Note: the PDK is modified. The flow below ran on ASAP7 with modified .lib files, in which the cells' delays, pin capacitances and power were randomly rescaled. The results are therefore not those of the original ASAP7. The other PDK files (.lef, .gds, wire RC) are unchanged.

**config.mk**
```make
export PLATFORM = asap7
export DESIGN_NAME = cpu_subsys_bus_decoder
export DESIGN_NICKNAME = d
export VERILOG_FILES = /design/src/rtl/cpu_subsys_bus_decoder.sv
export SDC_FILE = /design/constraint.sdc
export NUM_CORES = 1
export LEC_CHECK = 0
export ABC_AREA = 1
export BUFFER_PORTS_ARGS = -buffer_cell BUFx4_ASAP7_75t_R
export CORE_MARGIN = 1.5
export CORE_UTILIZATION = 35
export CORNER = WC
export DETAILED_ROUTE_END_ITERATION = 10
export PLACE_DENSITY = 0.65
export SLEW_MARGIN = 10
export SYNTH_ARGS = -nofsm -noshare
export SYNTH_HDL_FRONTEND = slang
export SYNTH_SLANG_ARGS = --single-unit
export WC_NLDM_LIB_FILES = /design/modified/asap7sc7p5t_AO_RVT_SS_nldm_211120.lib /design/modified/asap7sc7p5t_INVBUF_RVT_SS_nldm_220122.lib /design/modified/asap7sc7p5t_OA_RVT_SS_nldm_211120.lib /design/modified/asap7sc7p5t_SIMPLE_RVT_SS_nldm_211120.lib /design/modified/asap7sc7p5t_SEQ_RVT_SS_nldm_220123.lib
```
**constraint.sdc**
```tcl
# times in ps, capacitances in fF
create_clock -name clk -period 1510 [get_ports clk]
set_input_delay 75.5 -clock clk [delete_from_list [all_inputs] [get_ports clk]]
set_output_delay 75.5 -clock clk [all_outputs]
set_load 1 [all_outputs]
```
**src/rtl/cpu_subsys_bus_decoder.sv**
```systemverilog
// Address decoder and response mux from the CPU native memory port to SRAM and peripheral bus,
// with error responses for unmapped addresses and target timeouts. Optional: CPU_SUBSYS_BUS_ERR_STICKY_EN.
module cpu_subsys_bus_decoder #(
    parameter logic [15:0] SRAM_BASE      = 16'h0000,
    parameter logic [15:0] PERIPH_BASE    = 16'h1000,
    parameter int          TIMEOUT_CYCLES = 256,
    parameter logic [31:0] ERR_RDATA      = 32'hDEAD_BEEF
) (
    input  logic        clk,
    input  logic        rst,
    input  logic        mem_valid,
    output logic        mem_ready,
    input  logic [31:0] mem_addr,
    input  logic [31:0] mem_wdata,
    input  logic [3:0]  mem_wstrb,
    output logic [31:0] mem_rdata,
    output logic [31:0] tgt_addr,
    output logic [31:0] tgt_wdata,
    output logic [3:0]  tgt_wstrb,
    output logic        sram_valid,
    input  logic        sram_ready,
    input  logic [31:0] sram_rdata,
    output logic        periph_valid,
    input  logic        periph_ready,
    input  logic [31:0] periph_rdata,
`ifdef CPU_SUBSYS_BUS_ERR_STICKY_EN
    output logic [31:0] err_addr,
    input  logic        err_clr,
`endif
    output logic        bus_err
);

    localparam int CW = (TIMEOUT_CYCLES > 2) ? $clog2(TIMEOUT_CYCLES) : 1;
    localparam logic [CW-1:0] CNT_LAST = CW'(TIMEOUT_CYCLES - 1);

    typedef enum logic [1:0] {
        IDLE        = 2'd0,
        WAIT_SRAM   = 2'd1,
        WAIT_PERIPH = 2'd2,
        RESP        = 2'd3
    } state_t;

    state_t        state_reg, state_next;
    logic [CW-1:0] cnt_reg, cnt_next;
    logic [31:0]   rdata_reg, rdata_next;
    logic          ready_reg;
    logic          err_reg;
    logic          err_next;

    assign tgt_addr  = mem_addr;
    assign tgt_wdata = mem_wdata;
    assign tgt_wstrb = mem_wstrb;

    // State register; response flags are registered so the CPU sees clean pulses in RESP.
    always_ff @(posedge clk or posedge rst) begin
        if (rst) begin
            state_reg <= IDLE;
            cnt_reg   <= '0;
            rdata_reg <= '0;
            ready_reg <= 1'b0;
            err_reg   <= 1'b0;
        end else begin
            state_reg <= state_next;
            cnt_reg   <= cnt_next;
            rdata_reg <= rdata_next;
            ready_reg <= (state_next == RESP);
            err_reg   <= err_next;
        end
    end

    always_comb begin
        state_next = state_reg;
        cnt_next   = cnt_reg;
        rdata_next = rdata_reg;
        err_next   = 1'b0;
        case (state_reg)
            IDLE: begin
                if (mem_valid) begin
                    if (mem_addr[31:16] == SRAM_BASE) begin
                        state_next = WAIT_SRAM;
                        cnt_next   = '0;
                    end else if (mem_addr[31:16] == PERIPH_BASE) begin
                        state_next = WAIT_PERIPH;
                        cnt_next   = '0;
                    end else begin
                        state_next = RESP;
                        rdata_next = ERR_RDATA;
                        err_next   = 1'b1;
                    end
                end
            end
            WAIT_SRAM: begin
                // A ready coinciding with the last wait cycle still wins.
                if (sram_ready) begin
                    state_next = RESP;
                    rdata_next = sram_rdata;
                end else if (cnt_reg == CNT_LAST) begin
                    state_next = RESP;
                    rdata_next = ERR_RDATA;
                    err_next   = 1'b1;
                end else begin
                    cnt_next = cnt_reg + CW'(1);
                end
            end
            WAIT_PERIPH: begin
                if (periph_ready) begin
                    state_next = RESP;
                    rdata_next = periph_rdata;
                end else if (cnt_reg == CNT_LAST) begin
                    state_next = RESP;
                    rdata_next = ERR_RDATA;
                    err_next   = 1'b1;
                end else begin
                    cnt_next = cnt_reg + CW'(1);
                end
            end
            default: begin
                state_next = IDLE;
            end
        endcase
    end

    always_comb begin
        sram_valid   = (state_reg == WAIT_SRAM);
        periph_valid = (state_reg == WAIT_PERIPH);
        mem_ready    = ready_reg;
        bus_err      = err_reg;
        mem_rdata    = rdata_reg;
    end

`ifdef CPU_SUBSYS_BUS_ERR_STICKY_EN
    logic [31:0] err_addr_reg;
    logic        sticky_reg;

    // A clear in the same cycle as a new error re-arms capture for that error.
    always_ff @(posedge clk or posedge rst) begin
        if (rst) begin
            err_addr_reg <= '0;
            sticky_reg   <= 1'b0;
        end else if (err_next && (!sticky_reg || err_clr)) begin
            err_addr_reg <= mem_addr;
            sticky_reg   <= 1'b1;
        end else if (err_clr) begin
            sticky_reg <= 1'b0;
        end
    end

    assign err_addr = err_addr_reg;
`endif

endmodule

```
**asap7_excerpts/config.mk**
```make
# Some lines of asap7/config.mk
# A value set with ?= is a default, which the design's own settings replace.
export DONT_USE_CELLS          = *x1p*_ASAP7* *xp*_ASAP7*
export DONT_USE_CELLS          += SDF* ICG*
export MIN_ROUTING_LAYER       ?= M2
export MIN_CLK_ROUTING_LAYER   ?= M4
export MAX_ROUTING_LAYER       ?= M7
```
**asap7_excerpts/tech.lef**
```lef
# Some lines of asap7/lef/asap7_tech_1x_201209.lef
LAYER M1
  TYPE ROUTING ;
  DIRECTION VERTICAL ;
  PITCH 0.036 ;
  WIDTH 0.018 ;
END M1
LAYER M2
  TYPE ROUTING ;
  DIRECTION HORIZONTAL ;
  WIDTH 0.018 ;
  PITCH 0.045 0.036 ;
END M2
LAYER M3
  TYPE ROUTING ;
  DIRECTION VERTICAL ;
  PITCH 0.036 ;
  WIDTH 0.018 ;
END M3
LAYER M4
  TYPE ROUTING ;
  DIRECTION HORIZONTAL ;
  PITCH 0.048 ;
  WIDTH 0.024 ;
END M4
LAYER M5
  TYPE ROUTING ;
  DIRECTION VERTICAL ;
  PITCH 0.048 ;
  WIDTH 0.024 ;
END M5
LAYER M6
  TYPE ROUTING ;
  DIRECTION HORIZONTAL ;
  PITCH 0.064 ;
  WIDTH 0.032 ;
END M6
LAYER M7
  TYPE ROUTING ;
  DIRECTION VERTICAL ;
  PITCH 0.064 ;
  WIDTH 0.032 ;
  TYPE ROUTING ;
  DIRECTION VERTICAL ;
END M7
# Some lines of asap7/lef/asap7sc7p5t_28_R_1x_220121a.lef
SITE asap7sc7p5t
  CLASS CORE ;
  SIZE 0.054 BY 0.270 ;
END asap7sc7p5t
```
**asap7_excerpts/setRC.tcl**
```tcl
# Some lines of asap7/setRC.tcl
# kohm/um and fF/um, for estimates until the routed wires are extracted.
set_layer_rc -layer M2 -resistance 4.62311E-02 -capacitance 1.84542E-01
set_layer_rc -layer M3 -resistance 3.63251E-02 -capacitance 1.53955E-01
set_layer_rc -layer M4 -resistance 2.03083E-02 -capacitance 1.89434E-01
set_layer_rc -layer M5 -resistance 1.93005E-02 -capacitance 1.71593E-01
set_layer_rc -layer M6 -resistance 1.18619E-02 -capacitance 1.76146E-01
set_layer_rc -layer M7 -resistance 1.25311E-02 -capacitance 1.47030E-01
set_wire_rc -signal -resistance 3.23151E-02 -capacitance 1.73323E-01
set_wire_rc -clock -resistance 5.13971E-02 -capacitance 1.44549E-01
```
**asap7_excerpts/modified/cells.lib**
```liberty
/* Modified .lib (not the original ASAP7 values) */
/* Excerpt of the modified library that the flow read. Cells: for some kinds of gate, the type with
   the most total area after synthesis of run 1. It also covers part of the worst setup path after
   synthesis of run 1. Some of that path's arcs have their delay table, with only the index points
   near the path's slews and loads. Of an arc's conditions, only those that set its delay on the
   path are kept. The other tables are samples, cut to their first index points. All files have the
   units and conditions of the first. Other cells, attributes and tables are omitted. */
/* /design/modified/asap7sc7p5t_AO_RVT_SS_nldm_211120.lib (modified) */
library (asap7sc7p5t_AO_RVT_SS_nldm_211120) {
  delay_model : table_lookup;
  capacitive_load_unit (1,ff);
  leakage_power_unit : "1pW";
  time_unit : "1ps";
  voltage_unit : "1V";
  nom_voltage : 0.63;
  lu_table_template (delay_template_7x7_x1) {
    variable_1 : input_net_transition;
    variable_2 : total_output_net_capacitance;
  }
  cell (AOI21x1_ASAP7_75t_R) {
    area : 0.11664;
    leakage_power () {
      value : 886.297;
    }
    pin (Y) {
      direction : output;
      function : "(!A1 * !B) + (!A2 * !B)";
      timing () {
        related_pin : "B";
        timing_sense : negative_unate;
        timing_type : combinational;
        when : "(A1 * !A2)";
        cell_rise (delay_template_7x7_x1) {
          index_1 ("10, 20, 40");
          index_2 ("5.76, 11.52");
          values ( \
            "55.2678, 96.4074", \
            "58.6425, 99.7491", \
            "65.8846, 107.173" \
          );
        }
      }
    }
    pin (A1) {
      direction : input;
      capacitance : 0.885327;
      rise_capacitance : 0.877897;
      fall_capacitance : 0.885327;
    }
    pin (A2) {
      direction : input;
      capacitance : 0.761403;
      rise_capacitance : 0.761403;
      fall_capacitance : 0.759469;
    }
    pin (B) {
      direction : input;
      capacitance : 0.917061;
      rise_capacitance : 0.917061;
      fall_capacitance : 0.915246;
    }
  }
}
/* /design/modified/asap7sc7p5t_INVBUF_RVT_SS_nldm_220122.lib (modified) */
library (asap7sc7p5t_INVBUF_RVT_SS_nldm_211120) {
  lu_table_template (delay_template_7x7_x1) {
    variable_1 : input_net_transition;
    variable_2 : total_output_net_capacitance;
  }
  power_lut_template (power_template_7x7_x1) {
    variable_1 : input_transition_time;
    variable_2 : total_output_net_capacitance;
  }
  cell (BUFx2_ASAP7_75t_R) {
    area : 0.0729;
    leakage_power () {
      value : 1074.96;
    }
    pin (Y) {
      direction : output;
      function : "A";
      internal_power () {
        related_pin : "A";
        rise_power (power_template_7x7_x1) {
          index_1 ("5, 10, 20");
          index_2 ("1.44, 2.88, 5.76");
          values ( \
            "0.0807911, 0.0844709, 0.0873507", \
            "0.0796742, 0.0832307, 0.0861412", \
            "0.0772168, 0.0802306, 0.0833033" \
          );
        }
      }
    }
    pin (A) {
      direction : input;
      capacitance : 0.501435;
      rise_capacitance : 0.501435;
      fall_capacitance : 0.501311;
    }
  }
  cell (BUFx6f_ASAP7_75t_R) {
    area : 0.1458;
    pin (Y) {
      direction : output;
      function : "A";
      timing () {
        related_pin : "A";
        timing_sense : positive_unate;
        timing_type : combinational;
        cell_rise (delay_template_7x7_x1) {
          index_1 ("40, 80, 160");
          index_2 ("5.76, 11.52");
          values ( \
            "46.2427, 54.8274", \
            "58.2803, 66.9869", \
            "75.309, 84.2795" \
          );
        }
      }
    }
    pin (A) {
      direction : input;
      capacitance : 1.10805;
      rise_capacitance : 1.10805;
      fall_capacitance : 1.10684;
    }
  }
  cell (INVx1_ASAP7_75t_R) {
    area : 0.04374;
    leakage_power () {
      value : 339.436;
    }
    pin (Y) {
      direction : output;
      function : "!A";
    }
    pin (A) {
      direction : input;
      capacitance : 0.555615;
      rise_capacitance : 0.555615;
      fall_capacitance : 0.554988;
    }
  }
  cell (INVx3_ASAP7_75t_R) {
    area : 0.0729;
    pin (Y) {
      direction : output;
      function : "!A";
      timing () {
        related_pin : "A";
        timing_sense : negative_unate;
        timing_type : combinational;
        cell_rise (delay_template_7x7_x1) {
          index_1 ("80, 160");
          index_2 ("1.44, 2.88, 5.76");
          values ( \
            "33.7009, 45.2054, 62.8237", \
            "43.6875, 59.6615, 84.0503" \
          );
        }
      }
    }
    pin (A) {
      direction : input;
      capacitance : 1.57648;
      rise_capacitance : 1.57648;
      fall_capacitance : 1.57421;
    }
  }
}
/* /design/modified/asap7sc7p5t_OA_RVT_SS_nldm_211120.lib (modified) */
library (asap7sc7p5t_OA_RVT_SS_nldm_211120) {
  lu_table_template (delay_template_7x7_x1) {
    variable_1 : input_net_transition;
    variable_2 : total_output_net_capacitance;
  }
  cell (OAI21x1_ASAP7_75t_R) {
    area : 0.11664;
    leakage_power () {
      value : 1183.71;
    }
    pin (Y) {
      direction : output;
      function : "(!A1 * !A2) + (!B)";
      timing () {
        related_pin : "B";
        timing_sense : negative_unate;
        timing_type : combinational;
        when : "(!A1 * A2)";
        cell_rise (delay_template_7x7_x1) {
          index_1 ("20, 40");
          index_2 ("0.72, 1.44, 2.88");
          values ( \
            "17.5902, 21.572, 28.0178", \
            "23.2197, 28.7808, 37.3894" \
          );
        }
      }
    }
    pin (A1) {
      direction : input;
      capacitance : 0.77118;
      rise_capacitance : 0.77118;
      fall_capacitance : 0.76386;
    }
    pin (A2) {
      direction : input;
      capacitance : 0.655775;
      rise_capacitance : 0.655775;
      fall_capacitance : 0.654374;
    }
    pin (B) {
      direction : input;
      capacitance : 0.87567;
      rise_capacitance : 0.87498;
      fall_capacitance : 0.87567;
    }
  }
}
/* /design/modified/asap7sc7p5t_SIMPLE_RVT_SS_nldm_211120.lib (modified) */
library (asap7sc7p5t_SIMPLE_RVT_SS_nldm_211120) {
  lu_table_template (delay_template_7x7_x1) {
    variable_1 : input_net_transition;
    variable_2 : total_output_net_capacitance;
  }
  power_lut_template (power_template_7x7_x1) {
    variable_1 : input_transition_time;
    variable_2 : total_output_net_capacitance;
  }
  cell (AND2x2_ASAP7_75t_R) {
    area : 0.08748;
    leakage_power () {
      value : 1693.85;
    }
    pin (Y) {
      direction : output;
      function : "(A * B)";
      timing () {
        related_pin : "A";
        timing_sense : positive_unate;
        timing_type : combinational;
        cell_rise (delay_template_7x7_x1) {
          index_1 ("5, 10, 20");
          index_2 ("1.44, 2.88");
          values ( \
            "28.6149, 34.3525", \
            "30.0569, 35.7917", \
            "32.7059, 38.4228" \
          );
        }
      }
    }
    pin (A) {
      direction : input;
      capacitance : 0.456446;
      rise_capacitance : 0.456446;
      fall_capacitance : 0.445897;
    }
    pin (B) {
      direction : input;
      capacitance : 0.500196;
      rise_capacitance : 0.499686;
      fall_capacitance : 0.500196;
    }
  }
  cell (NAND2x1_ASAP7_75t_R) {
    area : 0.08748;
    leakage_power () {
      value : 611.94;
    }
    pin (Y) {
      direction : output;
      function : "(!A) + (!B)";
      timing () {
        related_pin : "B";
        timing_sense : negative_unate;
        timing_type : combinational;
        cell_fall (delay_template_7x7_x1) {
          index_1 ("20, 40");
          index_2 ("0.72, 1.44");
          values ( \
            "16.1097, 20.439", \
            "20.7942, 26.7393" \
          );
        }
      }
    }
    pin (A) {
      direction : input;
      capacitance : 0.961895;
      rise_capacitance : 0.961895;
      fall_capacitance : 0.928117;
    }
    pin (B) {
      direction : input;
      capacitance : 0.961422;
      rise_capacitance : 0.961326;
      fall_capacitance : 0.961422;
    }
  }
  cell (NOR2x1_ASAP7_75t_R) {
    area : 0.08748;
    leakage_power () {
      value : 987.347;
    }
    pin (Y) {
      direction : output;
      function : "(!A * !B)";
      internal_power () {
        related_pin : "B";
        rise_power (power_template_7x7_x1) {
          index_1 ("5, 10, 20");
          index_2 ("0.72, 1.44, 2.88");
          values ( \
            "0.137879, 0.139885, 0.140987", \
            "0.134182, 0.136589, 0.138602", \
            "0.1312, 0.133158, 0.136164" \
          );
        }
      }
    }
    pin (A) {
      direction : input;
      capacitance : 0.864989;
      rise_capacitance : 0.840045;
      fall_capacitance : 0.864989;
    }
    pin (B) {
      direction : input;
      capacitance : 0.879202;
      rise_capacitance : 0.879202;
      fall_capacitance : 0.877617;
    }
  }
  cell (NOR2x2_ASAP7_75t_R) {
    area : 0.1458;
    pin (Y) {
      direction : output;
      function : "(!A * !B)";
      timing () {
        related_pin : "B";
        timing_sense : negative_unate;
        timing_type : combinational;
        cell_fall (delay_template_7x7_x1) {
          index_1 ("20, 40, 80");
          index_2 ("2.88, 5.76, 11.52");
          values ( \
            "18.6473, 25.4939, 39.1124", \
            "24.9509, 32.7352, 46.2575", \
            "33.9483, 44.7006, 60.9265" \
          );
        }
      }
    }
    pin (A) {
      direction : input;
      capacitance : 1.66532;
      rise_capacitance : 1.61786;
      fall_capacitance : 1.66532;
    }
    pin (B) {
      direction : input;
      capacitance : 1.77304;
      rise_capacitance : 1.77304;
      fall_capacitance : 1.77072;
    }
  }
  cell (OR3x1_ASAP7_75t_R) {
    area : 0.08748;
    leakage_power () {
      value : 492.713;
    }
    pin (Y) {
      direction : output;
      function : "(A) + (B) + (C)";
      timing () {
        related_pin : "A";
        timing_sense : positive_unate;
        timing_type : combinational;
        cell_rise (delay_template_7x7_x1) {
          index_1 ("5, 10");
          index_2 ("0.72, 1.44, 2.88");
          values ( \
            "30.8013, 38.6043, 53.5566", \
            "33.5936, 41.435, 56.4578" \
          );
        }
      }
    }
    pin (A) {
      direction : input;
      capacitance : 0.422868;
      rise_capacitance : 0.422868;
      fall_capacitance : 0.422298;
    }
    pin (B) {
      direction : input;
      capacitance : 0.393395;
      rise_capacitance : 0.388318;
      fall_capacitance : 0.393395;
    }
    pin (C) {
      direction : input;
      capacitance : 0.393796;
      rise_capacitance : 0.386917;
      fall_capacitance : 0.393796;
    }
  }
  cell (TIEHIx1_ASAP7_75t_R) {
    area : 0.04374;
    leakage_power () {
      value : 0.575545;
    }
    pin (H) {
      direction : output;
      function : "1";
    }
  }
}
/* /design/modified/asap7sc7p5t_SEQ_RVT_SS_nldm_220123.lib (modified) */
library (asap7sc7p5t_SEQ_RVT_SS_nldm_220123) {
  lu_table_template (delay_template_7x7) {
    variable_1 : input_net_transition;
    variable_2 : total_output_net_capacitance;
  }
  power_lut_template (passive_power_template_7x1) {
    variable_1 : input_transition_time;
  }
  cell (DFFASRHQNx1_ASAP7_75t_R) {
    area : 0.37908;
    leakage_power () {
      value : 1721.89;
    }
    pin (QN) {
      direction : output;
      function : "IQN";
      timing () {
        related_pin : "CLK";
        timing_sense : non_unate;
        timing_type : rising_edge;
        cell_fall (delay_template_7x7) {
          index_1 ("5, 10");
          index_2 ("5.76, 11.52");
          values ( \
            "202.844, 256.089", \
            "205.846, 259.15" \
          );
        }
      }
    }
    pin (CLK) {
      direction : input;
      capacitance : 0.308127;
      rise_capacitance : 0.308127;
      fall_capacitance : 0.307711;
      internal_power () {
        when : "(!D * !RESETN * !SETN * !QN)";
        rise_power (passive_power_template_7x1) {
          index_1 ("5, 10, 20");
          values ( \
            "0.201655, 0.200161, 0.197796" \
          );
        }
      }
    }
    pin (D) {
      direction : input;
      capacitance : 0.374746;
      rise_capacitance : 0.374746;
      fall_capacitance : 0.370402;
    }
    pin (RESETN) {
      direction : input;
      capacitance : 0.499858;
      rise_capacitance : 0.499858;
      fall_capacitance : 0.497757;
    }
    pin (SETN) {
      direction : input;
      capacitance : 0.728751;
      rise_capacitance : 0.728751;
      fall_capacitance : 0.728389;
    }
    ff (IQN,IQNN) {
      clear : "!SETN";
      clocked_on : "CLK";
      next_state : "!D";
      preset : "!RESETN";
    }
  }
}
```
Results with the modified .lib:
After elaboration in Yosys (flattened, before gate mapping) --
Cells that the tools add are included.
Operators by class: $add $sub $neg 1, eq/ne operators 11, multiplexer cells 28, reductions and logical operators 5
Operators with widths (count):
- 2-to-1 mux 32 bit | 6
- one-hot mux 32 bit (3 select lines) | 1
- 2-to-1 mux 8 bit | 6
- one-hot mux 8 bit (3 select lines) | 1
- equality test 16 x 13 -> 1 bit (second input constant) | 1
- logical NOT 16 bit | 1
- 2-to-1 mux 2 bit | 5
- != test 2 bit (second input constant) | 5
- adder 8 x 1 -> 8 bit (second input constant) | 1
- equality test 8 bit (second input constant) | 1
- 2-to-1 mux 1 bit | 7
- one-hot mux 2 bit (3 select lines) | 1
- AND reduction 5 bit | 1
- equality test 2 bit (second input constant) | 2
- AND reduction 4 bit | 1
- != test 3 bit (second input constant) | 1
- one-hot mux 1 bit (3 select lines) | 1
- nonzero test 3 bit | 1
- equality test 2 x 1 -> 1 bit (second input constant) | 1
- logical NOT 2 bit | 1
Storage, ports and cells: register bits 44, output and inout bits 104, logic and storage cells 50

Longest topological paths before layout --
Gate-level depths: netlist of run 1.
word-level depth 6, mapped depth 10

Worst setup path after synthesis of run 1 --
OpenSTA, ideal clock, no wires.
path kind reg2reg, from reg state_reg[1], to reg rdata_reg[1], in the netlist mem_rdata[1], arrival 537.5 ps, data required time 1444.3 ps, setup slack 906.8 ps, cell stages (with the launch flop) 9, buffers on the path 1, period minus slack after synthesis 603.2 ps, path through DFFASRHQNx1 > INVx3 > NOR2x2 > NOR2x2 > INVx4 > AOI21x1 > BUFx6f > NAND2x1 > OAI21x1
Between the ends: word-level cells in the longest chain between the ends 3, elaborated cells between the ends (all ways) 9, classes of those cells eq/ne (5); mux (1); reduce/logical (3)
RTL lines:
- from (decl) | RTL line 43 | state_t state_reg, state_next;
- from (signal assigned) | RTL line 63 | state_reg <= state_next;
- equality test 2 x 1 -> 1 bit *
- via sram_valid | RTL line 20 | output logic sram_valid,
- nonzero test 3 bit (no line)
- AND reduction 4 bit (no line)
- to (signal assigned) | RTL line 65 | rdata_reg <= rdata_next;
- to (decl) | RTL line 45 | logic [31:0] rdata_reg, rdata_next;
Mark *: on every way through the listed nets, which the timed path passes. The rest lies on a longest branch. A chain may end at the register's enable or synchronous reset.

Worst setup path in the final report of run 1 --
from reg state_reg[0], to reg rdata_reg[21], in the netlist mem_rdata[21]
Between the ends: word-level cells in the longest chain between the ends 3, elaborated cells between the ends (all ways) 9, classes of those cells eq/ne (5); mux (1); reduce/logical (3)
RTL lines:
- equality test 2 x 1 -> 1 bit, or another cell as far along | RTL line 76 | case (state_reg)
- nonzero test 3 bit (no line) or != test 2 bit (tied branches)
- AND reduction 4 bit (no line)
Several ways; a longest one is shown, not always the timed one.

The excerpt's cells in the synthesized netlist of run 1 --
Cells by type:
- DFFASRHQNx1 | count 44, area 16.680 µm²
- BUFx2 | count 78, area 5.686 µm²
- NOR2x1 | count 64, area 5.599 µm²
- AOI21x1 | count 41, area 4.782 µm²
- OAI21x1 | count 31, area 3.616 µm²
- NAND2x1 | count 39, area 3.412 µm²
- INVx1 | count 72, area 3.149 µm²
- NOR2x2 | count 6, area 0.875 µm²
- BUFx6f | count 5, area 0.729 µm²
- AND2x2 | count 8, area 0.700 µm²
- OR3x1 | count 4, area 0.350 µm²
- INVx3 | count 1, area 0.073 µm²
- TIEHIx1 | count 1, area 0.044 µm²
- other types (10) | count 54, area 6.255 µm²
- all cells | count 448, area 51.949 µm²

Cell delays on the worst setup path before layout of run 1 --
OpenSTA, ideal clock, no wires.
Launch: path kind reg2reg, clock arrival at the launching flip-flop 0.0 ps
Arc by arc:
- DFFASRHQNx1 | timing arc CLK -> QN, transitions rise -> fall, input transition 0.0 ps, output load 5.89 fF, cell delay 201.0 ps
- INVx3 | timing arc A -> Y, transitions fall -> rise, input transition 143.7 ps, output load 2.89 fF, cell delay 56.8 ps
- NOR2x2 | timing arc B -> Y, transitions rise -> fall, input transition 73.6 ps, output load 4.20 fF, cell delay 37.2 ps
- NOR2x2 | timing arc B -> Y, transitions fall -> rise, input transition 37.8 ps, output load 4.54 fF, cell delay 30.9 ps
- INVx4 | timing arc A -> Y, transitions rise -> fall, input transition 44.1 ps, output load 4.15 fF, cell delay 31.7 ps
- AOI21x1 | timing arc B -> Y, transitions fall -> rise, input transition 32.5 ps, output load 6.60 fF, cell delay 69.2 ps
- BUFx6f | timing arc A -> Y, transitions rise -> rise, input transition 118.2 ps, output load 9.21 fF, cell delay 71.7 ps
- NAND2x1 | timing arc B -> Y, transitions rise -> fall, input transition 39.5 ps, output load 0.88 fF, cell delay 22.0 ps
- OAI21x1 | timing arc B -> Y, transitions fall -> rise, input transition 25.4 ps, output load 0.37 fF, cell delay 17.0 ps
End of the path: arrival 537.5 ps, data required time 1444.3 ps, setup slack 906.8 ps

Results with the modified .lib:
==> qor.log, run 1 <==
INFO  global_route   grtUsageTotal=0.06447
INFO  cts            cts_root_buffer=BUFx4_ASAP7_75t_R
INFO  cts            path_clk_slew=41ps
INFO  detailed_routing dr_total_vias=3,944
INFO  pwr            power.static_leakage=0.3569uW
INFO  floorplan      placement_rows=44
INFO  pwr            power.density_cell_area=2832nW/um^2
INFO  min_path       worstHoldPathType=in2reg
INFO  cts            ctsHtreeMaxLevel=2
INFO  floorplan      coreArea=144.3squm
INFO  timing         setup_ws_final=729.6ps
INFO  synth          synth_xor_xnor_area_share=0
INFO  timing         final-setup-viol-count=0
INFO  placement      detailed_place_hpwl=984.1um
INFO  synth          avgSynthCellArea=0.1160squm
INFO  pwr            power.ir.vdd_worst=0.6766mV
INFO  synth          synth-seq-area-share=0.3211
INFO  outcome        outcome=completed
INFO  global_route   grt-busiest-layer=M2
INFO  timing         final_min_period_over_clock_period=0.5168
INFO  critical_path  critical_path_class=reg2reg
INFO  placement      routabilityCongestion=0.5555
INFO  detailed_routing route.detailed.drc=0
INFO  global_route   grt_pass1_wl=1915um
INFO  detailed_routing drtPass1Iterations=3
INFO  layout         largest_reg_flops=32
INFO  global_route   globalRoutem2Util=0.1294
INFO  detailed_routing sum_of_routed_wire_length_over_all_layers=1203um
INFO  layout         commonest_non_fill_non_tap_cell_in_the_layout=BUFx4_ASAP7_75t_R
INFO  layout         nets=693
INFO  critical_path  start_kind=flip-flop
INFO  layout         multiInputGateArea=24.95squm
INFO  timing         unrepaired_setup_endpoints_after_global_routing=no
INFO  critical_path  worst_ep_required_time=1572ps
INFO  detailed_routing drt-vias-per-instance=6.115
INFO  cts            numClockSinks=44
INFO  timing         timing.final.hold_violations=0
INFO  layout         fill_cells=785
INFO  cts            cts_repair_resize_count=0
INFO  layout         final_cell_mix=141 x BUFx4_ASAP7_75t_R, 71 x INVx1_ASAP7_75t_R, 64 x NOR2x1_ASAP7_75t_R
INFO  synth          yosys_warnings=1
INFO  cts            clock_tree_from_tritoncts=done
INFO  cts            worst_skew_pair.late_latency=104ps
INFO  global_route   global_route.overflow_total=0
INFO  global_route   grt_max_degree=34
INFO  global_route   grt.m4_usage=0.02679
INFO  synth          yosys_register_bits=44
INFO  layout         antennaDiodeCount=0
INFO  critical_path  worst-endpoint-arrival=842ps
INFO  synth          gate_count_of_the_mapped_netlist=448
INFO  critical_path  crit_fanout=33
INFO  synth          combinational_family_with_the_most_area_after_synthesis=compound AO/OA/AOI/OAI gates
INFO  synth          syn-cell-area=51.95squm
INFO  synth          synth-adder-area-share=0
INFO  layout         register_area=16.68squm
INFO  layout         syn2layout_area_growth=25.34%
INFO  floorplan      die_height=15.18um
INFO  floorplan      die_w=15.18um
INFO  floorplan      dieArea=230.5squm
INFO  timing         slew_violations=0
INFO  global_route   via_count_of_the_first_global_routing_pass=3,917
INFO  cts            cts_made_buffers=5
INFO  timing         timing.final.crit_period=780.4ps
INFO  layout         finish.cell_count_without_fillers=645
INFO  detailed_routing number_of_drc_markers_after_the_initial_detailed_route_iteration=36
INFO  timing         finClkSkew=8.227ps
INFO  synth          yosys.area_share.simple=0.2344
INFO  floorplan      design.portCount=241
INFO  flow_run       number_of_max_cap_violations=0
INFO  timing         clock.fmax=1.281GHz
INFO  timing         worst_slew_pin_slew=267.6ps
INFO  layout         drive_gt1_frac=0.3142
INFO  detailed_routing drt-wirelength-per-cell=1.865um
INFO  detailed_routing drt.antenna.violating_nets=0
INFO  placement      post-place-cells=635
INFO  synth          synth_compound_gate_area_share=0.2459
INFO  global_route   m3_usage=0.1240
INFO  floorplan      initial_utilization=0.3599
INFO  placement      pre_cts_ws=725.9ps
INFO  timing         fin_tns_setup=0ps
INFO  cts            cts-root-to-sink-buffers=2
INFO  placement      port_buffers=136
INFO  synth          synth_cell_types=23
INFO  critical_path  endpoint_kind=flip-flop
INFO  timing         max_slew_margin=0.1638
INFO  synth          asyncSetResetFlopFracSynth=1.000
INFO  synth          synth_top_flop_cell=DFFASRHQNx1_ASAP7_75t_R
## logic make-up (layout without fill, tap and decap cells)
family                 Yosys count  count (layout)
AOI/OAI and AO/OA              106             106
other                            1              44
and+or+nand+nor                132             132
buffers and inverters          165             231
DFF                             44              44
## Yosys cell counts (6+ instances only)
cell,n,area share
AND2x2_ASAP7_75t_R,8,0.013
AND3x1_ASAP7_75t_R,7,0.012
AO32x1_ASAP7_75t_R,10,0.022
AOI21x1_ASAP7_75t_R,41,0.092
AOI22x1_ASAP7_75t_R,19,0.053
BUFx2_ASAP7_75t_R,78,0.11
DFFASRHQNx1_ASAP7_75t_R,44,0.32
INVx1_ASAP7_75t_R,72,0.061
NAND2x1_ASAP7_75t_R,39,0.066
NOR2x1_ASAP7_75t_R,64,0.11
NOR2x2_ASAP7_75t_R,6,0.017
OAI21x1_ASAP7_75t_R,31,0.070
## final timing paths
check                          startpoint       endpoint  slack (ps)  cells past startpoint
max                          state_reg[0]  mem_rdata[21]         730                      9
min                        sram_rdata[24]  mem_rdata[24]           6                      3
max reg2reg                  state_reg[0]  mem_rdata[21]         730                      9
min reg2reg                 mem_rdata[24]  mem_rdata[24]         136                      1
max in group asynchronous             rst     cnt_reg[4]        1278                      4
min in group asynchronous             rst  mem_rdata[24]          27                      3
## power by group
part	switching (uW)	leakage [uW]	total (uW)	internal (uW)
registers	8.23	0.0462	54.5	46.2
clock network	6.99	0.00873	11.9	4.86
logic	75.5	0.302	118	42.2
total	90.8	0.357	184	93.3
## routing by layer
layer  share of wire  vias up  routed length (um)
M1                 -     1508                   -
M6            0.0033        0                   4
M3              0.45      254                 547
M7                 0        -                   0
M5             0.086       18                 103
M4             0.098      141                 118
M2              0.36     2023                 429
## through the flow
stage / total power [uW] / area (sq um) / util / hold slack, ps
after global routing: 195.9 / 65.11 / 0.4511 / 0.2675
final: 184.4 / 65.11 / 0.4511 / 5.510
after CTS: 186.4 / 65.04 / 0.4506 / 0.5728
after global placement: 172.5 / 64.06 / 0.4438 / 124.7
after detailed placement: 174.5 / 64.06 / 0.4438 / 125.9
after floorplan: 150.2 / 53.83 / - / 74.45
## layout make-up
class	count	share of cell area
Multi-Input combinational cell	238	0.3831
Sequential cell	44	0.2562
Timing Repair Buffer	143	0.2210
Inverter	80	0.05687
Tap cell	88	0.03941
Tie cell	44	0.02956
Clock buffer	8	0.01388
## timing repair
item                                   4_1_cts  5_1_grt
setup buffers                                0        0
hold buffers                                 1        1
endpoints found under the hold margin       19        1
## critical path, stage by stage (launching register included)
cell and delay, ps:
DFFASRHQNx1_ASAP7_75t_R 236, INVx4_ASAP7_75t_R 56, AND3x1_ASAP7_75t_R 49, BUFx2_ASAP7_75t_R 140
NOR2x1_ASAP7_75t_R 50, OAI21x1_ASAP7_75t_R 28, NOR2x1_ASAP7_75t_R 30, NOR2x1_ASAP7_75t_R 87
NOR2x1_ASAP7_75t_R 40, NOR2x1_ASAP7_75t_R 20
Note: power is estimated with default switching activity, not from simulation.
==> run 2: changes to the inputs <==
--- a/config.mk
+++ b/config.mk
@@ -11,7 +11,7 @@
 export CORE_UTILIZATION = 35
 export CORNER = WC
 export DETAILED_ROUTE_END_ITERATION = 10
-export PLACE_DENSITY = 0.65
+export PLACE_DENSITY = 0.68
 export SLEW_MARGIN = 10
 export SYNTH_ARGS = -nofsm -noshare
 export SYNTH_HDL_FRONTEND = slang
==> constraint.sdc (replaced) <==
# times in ps, capacitances in fF
create_clock -name clk -period 644 [get_ports clk]
set_input_delay 32.2 -clock clk [delete_from_list [all_inputs] [get_ports clk]]
set_output_delay 32.2 -clock clk [all_outputs]
set_load 1 [all_outputs]
Results with the modified .lib:
==> qor.log, run 2 (synthesis gave the netlist of run 1 again) <==
INFO  outcome        outcome=completed [unchanged]
INFO  global_route   grtUsageTotal=0.06747 [was 0.06447]
INFO  timing         final-setup-viol-count=0 [unchanged]
INFO  global_route   grt-busiest-layer=M3 [was M2]
INFO  floorplan      die_w=15.18um [unchanged]
INFO  cts            postCtsSetupBuffers=0 [unchanged]
INFO  timing         max_slew_margin=0.2325 [was 0.1638]
INFO  floorplan      coreArea=144.3squm [unchanged]
INFO  critical_path  crit_fanout=21 [was 33]
INFO  critical_path  r2r_setup_slack=36ps [was 730 ps]
INFO  layout         finalInstanceArea=70.09squm [was 65.11 sq um]
INFO  layout         drive_gt1_frac=0.3868 [was 0.3142]
INFO  layout         nets=759 [was 693]
INFO  cts            clock_tree_from_tritoncts=done [unchanged]
INFO  global_route   grt_max_degree=45 [was 34]
INFO  critical_path  critical_path_class=reg2reg [unchanged]
INFO  timing         fin_tns_setup=0ps [unchanged]
INFO  detailed_routing drt.antenna.violating_nets=0 [unchanged]
INFO  layout         largest_reg_flops=32 [unchanged]
INFO  critical_path  worst_r2r_startpoint=state_reg[0] [unchanged]
INFO  timing         timing.final.crit_period=608.0ps [was 780.4 ps]
INFO  pwr            power.total=447.2uW [was 184.4 uW]
INFO  detailed_routing drt-vias-per-instance=5.972 [was 6.115]
INFO  critical_path  setup.worst_path.start=state_reg[0] [unchanged]
INFO  detailed_routing dr_total_vias=4,246 [was 3,944]
INFO  pwr            power.density_cell_area=6380nW/um^2 [was 2832 nW/um^2]
INFO  critical_path  start_kind=flip-flop [unchanged]
INFO  placement      routabilityCongestion=0.5523 [was 0.5555]
INFO  flow_run       number_of_max_cap_violations=0 [unchanged]
INFO  floorplan      dieArea=230.5squm [unchanged]
INFO  cts            ctsHtreeMaxLevel=2 [unchanged]
INFO  floorplan      initial_utilization=0.3599 [unchanged]
INFO  placement      port_buffers=136 [unchanged]
INFO  floorplan      die_height=15.18um [unchanged]
INFO  critical_path  worst_ep_required_time=697ps [was 1572 ps]
INFO  pwr            power.ir.vdd_worst=2.108mV [was 0.6766 mV]
INFO  global_route   grt_pass1_wl=2025um [was 1915 um]
INFO  detailed_routing drtPass1Iterations=2 [was 3]
INFO  layout         syn2layout_area_growth=34.91% [was 25.34%]
INFO  cts            cts_made_buffers=5 [unchanged]
INFO  detailed_routing route.detailed.drc=0 [unchanged]
INFO  cts            numClockSinks=44 [unchanged]
INFO  floorplan      design.portCount=241 [unchanged]
INFO  cts            cts_root_buffer=BUFx4_ASAP7_75t_R [unchanged]
INFO  floorplan      placement_rows=44 [unchanged]
INFO  timing         clock.fmax=1.645GHz [was 1.281 GHz]
INFO  critical_path  worst-endpoint-arrival=661ps [was 842 ps]
INFO  global_route   global_route.overflow_total=0 [unchanged]
INFO  timing         final_min_period_over_clock_period=0.9441 [was 0.5168]
INFO  cts            worst_skew_pair.late_latency=104ps [about the same]
INFO  critical_path  endpoint_kind=flip-flop [unchanged]
INFO  cts            path_clk_slew=40ps [was 41 ps]
INFO  timing         slew_violations=0 [unchanged]
INFO  pwr            power.static_leakage=0.4046uW [was 0.3569 uW]
INFO  global_route   m3_usage=0.1314 [was 0.1240]
INFO  layout         final_cell_mix=141 x BUFx4_ASAP7_75t_R, 71 x INVx1_ASAP7_75t_R, 70 x BUFx2_ASAP7_75t_R [was 141 x BUFx4_ASAP7_75t_R, 71 x INVx1_ASAP7_75t_R, 64 x NOR2x1_ASAP7_75t_R]
INFO  cts            cts-root-to-sink-buffers=2 [unchanged]
INFO  global_route   grt.m4_usage=0.03384 [was 0.02679]
INFO  timing         unrepaired_setup_endpoints_after_global_routing=no [unchanged]
INFO  layout         commonest_non_fill_non_tap_cell_in_the_layout=BUFx4_ASAP7_75t_R [unchanged]
INFO  detailed_routing drt-wirelength-per-cell=1.792um [was 1.865 um]
INFO  global_route   via_count_of_the_first_global_routing_pass=4,301 [was 3,917]
INFO  timing         timing.final.hold_violations=0 [unchanged]
INFO  timing         finClkSkew=6.438ps [was 8.227 ps]
INFO  placement      placed_instance_area=64.60squm [was 64.06 sq um]
INFO  layout         antennaDiodeCount=0 [unchanged]
INFO  timing         worst_slew_pin_slew=245.6ps [was 267.6 ps]
INFO  detailed_routing sum_of_routed_wire_length_over_all_layers=1274um [was 1203 um]
INFO  global_route   globalRoutem2Util=0.1295 [was 0.1294]
INFO  detailed_routing number_of_drc_markers_after_the_initial_detailed_route_iteration=83 [was 36]
INFO  placement      detailed_place_hpwl=1003um [was 984.1 um]
INFO  min_path       worstHoldPathType=in2async [was in2reg]
-- run 2: changes by cell type in the layout (fill, tap and decap cells not counted), sizes merged --
cell	before	now
BUF	151	217
-- run 2: timing repair --
item | CTS | global route
hold buffers | 62 | 0
gates resized for setup | 0 | 3
setup endpoints to repair | 0 | 16
hold endpoints to repair | 74 | 0
-- run 2: critical path, stage by stage (launching register included) --
cell and delay (ps):
DFFASRHQNx1_ASAP7_75t_R 148, BUFx2_ASAP7_75t_R 77, INVx4_ASAP7_75t_R 37, NOR2x2_ASAP7_75t_R 27, NOR2x2_ASAP7_75t_R 36, INVx4_ASAP7_75t_R 50, AOI21x1_ASAP7_75t_R 41, BUFx4f_ASAP7_75t_R 83
NAND2x1_ASAP7_75t_R 33, OAI21x1_ASAP7_75t_R 21
-- run 2: power breakdown --
part,internal [uW],total [uW],switching (uW)
Combinational,106,294,188
Sequential,108,125,16.2
Clock,11.4,28.0,16.6
Total,226,447,220
-- run 2: final timing paths --
kind | cells after the start | endpoint
max | 9 | mem_rdata[13]
min | 3 | mem_rdata[7]
max reg2reg | 9 | mem_rdata[13]
min reg2reg | 3 | mem_rdata[0]
max in group asynchronous | 3 | mem_rdata[8]
min in group clk | 5 | mem_rdata[31]
-- run 2: final cells by class --
type	count	area, sq um
Fill cell	769	74.26
Multi-Input combinational cell	238	24.95
Timing Repair Buffer	209	19.35
Sequential cell	44	16.68
Inverter	80	3.718
Tap cell	88	2.566
Tie cell	44	1.925
Clock buffer	8	0.9040
-- run 2: routing by layer --
layer	vias up	wire [um]
M1	1640	-
M6	0	3
M4	144	148
M2	2186	427
M7	-	0
M3	264	585
M5	12	109
-- run 2: stage by stage --
stage / instances / util / hold WS (ps) / setup WS, ps
2_1_floorplan: 491 / - / 31.15 / 40.76
3_3_place_gp: 641 / 0.4476 / 64.42 / 41.04
3_5_place_dp: 641 / 0.4476 / 64.42 / 23.46
4_1_cts: 711 / 0.4852 / 5.772 / 20.74
5_1_grt: 711 / 0.4856 / 4.046 / 5.623
6_report: 711 / 0.4856 / 8.119 / 36.02
==> run 3: changes to the inputs <==
--- a/config.mk
+++ b/config.mk
@@ -5,14 +5,13 @@
 export SDC_FILE = /design/constraint.sdc
 export NUM_CORES = 1
 export LEC_CHECK = 0
-export ABC_AREA = 1
+export ABC_AREA = 0
 export BUFFER_PORTS_ARGS = -buffer_cell BUFx4_ASAP7_75t_R
 export CORE_MARGIN = 1.5
 export CORE_UTILIZATION = 35
 export CORNER = WC
 export DETAILED_ROUTE_END_ITERATION = 10
-export PLACE_DENSITY = 0.68
-export SLEW_MARGIN = 10
+export PLACE_DENSITY = 0.71
 export SYNTH_ARGS = -nofsm -noshare
 export SYNTH_HDL_FRONTEND = slang
 export SYNTH_SLANG_ARGS = --single-unit
Results with the modified .lib:
==> qor.log, run 3 <==
INFO  pwr            power.ir.vdd_worst=2.497mV [was 2.108 mV]
INFO  critical_path  endpoint_kind=flip-flop [unchanged]
INFO  critical_path  worst_r2r_startpoint=cnt_reg[7] [was state_reg[0]]
INFO  timing         worst_slew_pin_slew=220.5ps [was 245.6 ps]
INFO  floorplan      dieArea=201.0squm [was 230.5 sq um]
INFO  placement      routabilityCongestion=0.5956 [was 0.5523]
INFO  pwr            power.density_cell_area=5976nW/um^2 [was 6380 nW/um^2]
INFO  global_route   grt_max_degree=28 [was 45]
INFO  floorplan      placement_rows=40 [was 44]
INFO  synth          synth_most_common_cell=BUFx2_ASAP7_75t_R [unchanged]
INFO  layout         finalCoreUtilization=0.4869 [was 0.4856]
INFO  flow_run       number_of_max_cap_violations=0 [unchanged]
INFO  floorplan      coreArea=120.1squm [was 144.3 sq um]
INFO  timing         slew_violations=0 [unchanged]
INFO  detailed_routing dr_total_vias=3,646 [was 4,246]
INFO  detailed_routing route.detailed.drc=0 [unchanged]
INFO  synth          yosys_warnings=1 [unchanged]
INFO  layout         fill_cells=588 [was 769]
INFO  pwr            power.static_leakage=0.3438uW [was 0.4046 uW]
INFO  critical_path  timing.critical_path.slowest_cell_delay=158ps [was 148 ps]
INFO  detailed_routing drtPass1Iterations=4 [was 2]
INFO  placement      detailed_place_hpwl=935um [was 1003 um]
INFO  synth          synth_cell_types=31 [was 23]
INFO  cts            cts-root-to-sink-buffers=2 [unchanged]
INFO  synth          synth_top_cell_area_share=0.3813 [was 0.3211]
INFO  timing         final_min_period_over_clock_period=0.9658 [was 0.9441]
INFO  timing         final-setup-viol-count=0 [unchanged]
INFO  detailed_routing route.m4.wl=194um [was 148 um]
INFO  detailed_routing drt-wirelength-per-cell=2.083um [was 1.792 um]
INFO  timing         timing.final.hold_violations=0 [unchanged]
INFO  synth          syn-cell-area=43.74squm [was 51.95 sq um]
INFO  global_route   global_route.overflow_total=0 [unchanged]
INFO  pwr            internal_power=211.5uW [was 226.3 uW]
INFO  outcome        outcome=completed [unchanged]
INFO  synth          most_frequent_cells_after_synthesis=95 x BUFx2_ASAP7_75t_R, 48 x INVx1_ASAP7_75t_R, 44 x DFFASRHQNx1_ASAP7_75t_R, 32 x AND3x1_ASAP7_75t_R, 20 x OR4x1_ASAP7_75t_R [was 78 x BUFx2_ASAP7_75t_R, 72 x INVx1_ASAP7_75t_R, 64 x NOR2x1_ASAP7_75t_R, 44 x DFFASRHQNx1_ASAP7_75t_R, 41 x AOI21x1_ASAP7_75t_R]
INFO  placement      placed_instance_area=54.47squm [was 64.60 sq um]
INFO  cts            worst_skew_pair.late_latency=105ps [was 104 ps]
INFO  timing         clock.fmax=1.608GHz [was 1.645 GHz]
INFO  pwr            power_frac_clock=0.093 [was 0.063]
INFO  detailed_routing wl_m2=387um [was 427 um]
INFO  detailed_routing drt-vias-per-instance=6.476 [was 5.972]
INFO  critical_path  crit_chain=OR5x1 > OR2x2 > OAI21x1 > OAI21x1 > BUFx2 > AO222x2 > BUFx2 [was BUFx2 > INVx4 > NOR2x2 > NOR2x2 > INVx4 > AOI21x1 > BUFx4f > NAND2x1 > OAI21x1]
INFO  detailed_routing drt.antenna.violating_nets=0 [unchanged]
INFO  critical_path  worst_r2r_path_depth=7 [was 9]
INFO  critical_path  critical_path.top_delay_family=simple AND/OR/NAND/NOR gates [was buffers and inverters]
INFO  critical_path  crit_fanout=8 [was 21]
INFO  critical_path  setup.worst_path.start=cnt_reg[7] [was state_reg[0]]
INFO  layout         multiInputGateArea=16.24squm [was 24.95 sq um]
INFO  pwr            combPwrFrac=0.594 [was 0.659]
INFO  pwr            share_seq_of_total_power=0.313 [was 0.279]
INFO  cts            cts_root_buffer=BUFx4_ASAP7_75t_R [unchanged]
INFO  global_route   via_count_of_the_first_global_routing_pass=3,527 [was 4,301]
INFO  critical_path  worstPathBufferInverterCount=2 [was 4]
INFO  critical_path  crit_cells=7 [was 9]
INFO  placement      post-place-cells=516 [was 641]
INFO  critical_path  cp_slowest_cell=DFFASRHQNx1_ASAP7_75t_R [unchanged]
INFO  critical_path  worst_ep_required_time=746ps [was 697 ps]
INFO  cts            cts_made_buffers=5 [unchanged]
INFO  global_route   grt_pass1_wl=1791um [was 2025 um]
INFO  detailed_routing number_of_drc_markers_after_the_initial_detailed_route_iteration=109 [was 83]
INFO  min_path       worstHoldPathType=in2async [unchanged]
INFO  synth          asyncSetResetFlopFracSynth=1.000 [unchanged]
INFO  layout         largest_reg_flops=32 [unchanged]
INFO  cts            path_clk_slew=41ps [was 40 ps]
INFO  synth          netlist.top_cell.by_area=DFFASRHQNx1_ASAP7_75t_R [unchanged]
INFO  layout         finalInstanceArea=58.50squm [was 70.09 sq um]
INFO  synth          synth_top_flop_cell=DFFASRHQNx1_ASAP7_75t_R [unchanged]
INFO  layout         antennaDiodeCount=0 [unchanged]
INFO  layout         commonest_non_fill_non_tap_cell_in_the_layout=BUFx4_ASAP7_75t_R [unchanged]
INFO  critical_path  critical_path_class=reg2reg [unchanged]
INFO  floorplan      design.portCount=241 [unchanged]
INFO  timing         max_slew_margin=0.3109 [was 0.2325]
INFO  synth          avgSynthCellArea=0.1257squm [was 0.1160 sq um]
INFO  floorplan      initial_utilization=0.3641 [was 0.3599]
INFO  synth          gate_count_of_the_mapped_netlist=348 [was 448]
INFO  floorplan      die_w=14.18um [was 15.18 um]
INFO  placement      port_buffers=136 [unchanged]
INFO  synth          yosys_register_bits=44 [unchanged]
INFO  layout         final_cell_mix=141 x BUFx4_ASAP7_75t_R, 53 x BUFx2_ASAP7_75t_R, 47 x INVx1_ASAP7_75t_R [was 141 x BUFx4_ASAP7_75t_R, 71 x INVx1_ASAP7_75t_R, 70 x BUFx2_ASAP7_75t_R]
INFO  pwr            switching_share=0.3940 [was 0.4931]
INFO  detailed_routing m3_length=475um [was 585 um]
INFO  timing         timing.final.crit_period=621.9ps [was 608.0 ps]
INFO  timing         finClkSkew=8.201ps [was 6.438 ps]
INFO  critical_path  worst-endpoint-arrival=724ps [was 661 ps]
INFO  layout         nets=619 [was 759]
INFO  cts            numClockSinks=44 [unchanged]
INFO  pwr            total_switching_power=137.7uW [was 220.5 uW]
INFO  synth          synth-seq-area-share=0.3813 [was 0.3211]
INFO  cts            ctsHtreeMaxLevel=2 [unchanged]
INFO  pwr            power.total=349.5uW [was 447.2 uW]
INFO  global_route   grtUsageTotal=0.06943 [was 0.06747]
INFO  critical_path  start_kind=flip-flop [unchanged]
INFO  timing         unrepaired_setup_endpoints_after_global_routing=no [unchanged]
INFO  detailed_routing sum_of_routed_wire_length_over_all_layers=1173um [was 1274 um]
INFO  synth          netlist_top_cells_area=DFFASRHQNx1_ASAP7_75t_R 38%, BUFx2_ASAP7_75t_R 16%, AND3x1_ASAP7_75t_R 6.4%, INVx1_ASAP7_75t_R 4.8%, OR4x1_ASAP7_75t_R 4.7% [was DFFASRHQNx1_ASAP7_75t_R 32%, BUFx2_ASAP7_75t_R 11%, NOR2x1_ASAP7_75t_R 11%, AOI21x1_ASAP7_75t_R 9.2%, OAI21x1_ASAP7_75t_R 7.0%]
INFO  layout         finish.cell_count_without_fillers=563 [was 711]
INFO  floorplan      die_height=14.18um [was 15.18 um]
INFO  layout         register_area=16.68squm [unchanged]
INFO  layout         drive_gt1_frac=0.5072 [was 0.3868]
INFO  layout         syn2layout_area_growth=33.73% [was 34.91%]
INFO  timing         timing.hold.ws=0.5641ps [was 8.119 ps]
INFO  cts            clock_tree_from_tritoncts=done [unchanged]
## run 3: cell count changes after synthesis, moves of 8 or more
cell                 delta
NOR2x1_ASAP7_75t_R     -59
NAND2x1_ASAP7_75t_R    -31
AOI21x1_ASAP7_75t_R    -40
AO222x2_ASAP7_75t_R     +8
OAI21x1_ASAP7_75t_R    -25
AO32x1_ASAP7_75t_R     -10
INVx1_ASAP7_75t_R      -24
OR4x1_ASAP7_75t_R      +20
AND3x1_ASAP7_75t_R     +25
AO22x1_ASAP7_75t_R     +14
OA222x2_ASAP7_75t_R    +10
BUFx2_ASAP7_75t_R      +17
AOI22x1_ASAP7_75t_R    -19
## run 3: power by group through the flow
stage / sequential [uW] / clock [uW] / combinational [uW]
global placement: 111 / 0 / 197
detailed placement: 112 / 0 / 201
CTS: 110 / 33.5 / 208
global route: 111 / 35.1 / 223
floorplan: 114 / 0 / 165
finish: 110 / 32.5 / 208
## run 3: logic make-up (layout without fill, tap and decap cells)
family | count (synthesis) | count (layout) | share of synthesized area
buffers and inverters | 157 | 249 | 0.2477
AND/OR/NAND/NOR | 87 | 87 | 0.1837
AO/OA/AOI/OAI | 58 | 58 | 0.1827
flip-flops | 44 | 44 | 0.3813
other | 1 | 44 | 0.001000
XOR/XNOR | 1 | 1 | 0.003667
## run 3: worst paths after layout
path	endpoint	slack [ps]
setup / recovery	mem_rdata[14]	22
hold / removal	mem_rdata[8]	0.6
setup reg to reg	mem_rdata[14]	22
hold reg to reg	mem_rdata[6]	161
max in group asynchronous	state_reg[0]	447
min in group clk	mem_rdata[4]	9
## run 3: stage by stage
step | TNS, ps | worst slack (ps)
after floorplan | -1115 | -102.8
after global routing | 0 | 3.293
after global placement | 0 | 28.22
final | 0 | 22.05
after detailed placement | 0 | 13.07
after CTS | 0 | 7.898
## run 3: area by class of cell
cell class	instances	area share
clock buffer	7	0.01770
clock inverter	1	0.001246
inverter	50	0.03863
multi-input combinational	146	0.2777
sequential	44	0.2851
tap	80	0.03988
tie	44	0.03290
timing repair buffer	191	0.3068
## run 3: worst reg2reg max path, delay by kind of cell, from the launching register on
family / cells / stage delay (ps)
compound gates: 3 / 150
flops: 1 / 158
buf+inv: 2 / 106
simple gates: 2 / 207
## run 3: timing repair
item                                   4_1_cts  5_1_grt
endpoints found under the hold margin       44        0
setup endpoints to repair                    0       30
gates resized for setup                      0        1
hold buffers                                37        0
setup buffers                                0        2
## run 3: routing by layer
layer,GRT usage,part of all wire
M7,0,0
M2,0.1418,0.33
M6,0.004682,0.0043
M4,0.04307,0.17
M5,0.03483,0.095
M3,0.1227,0.40
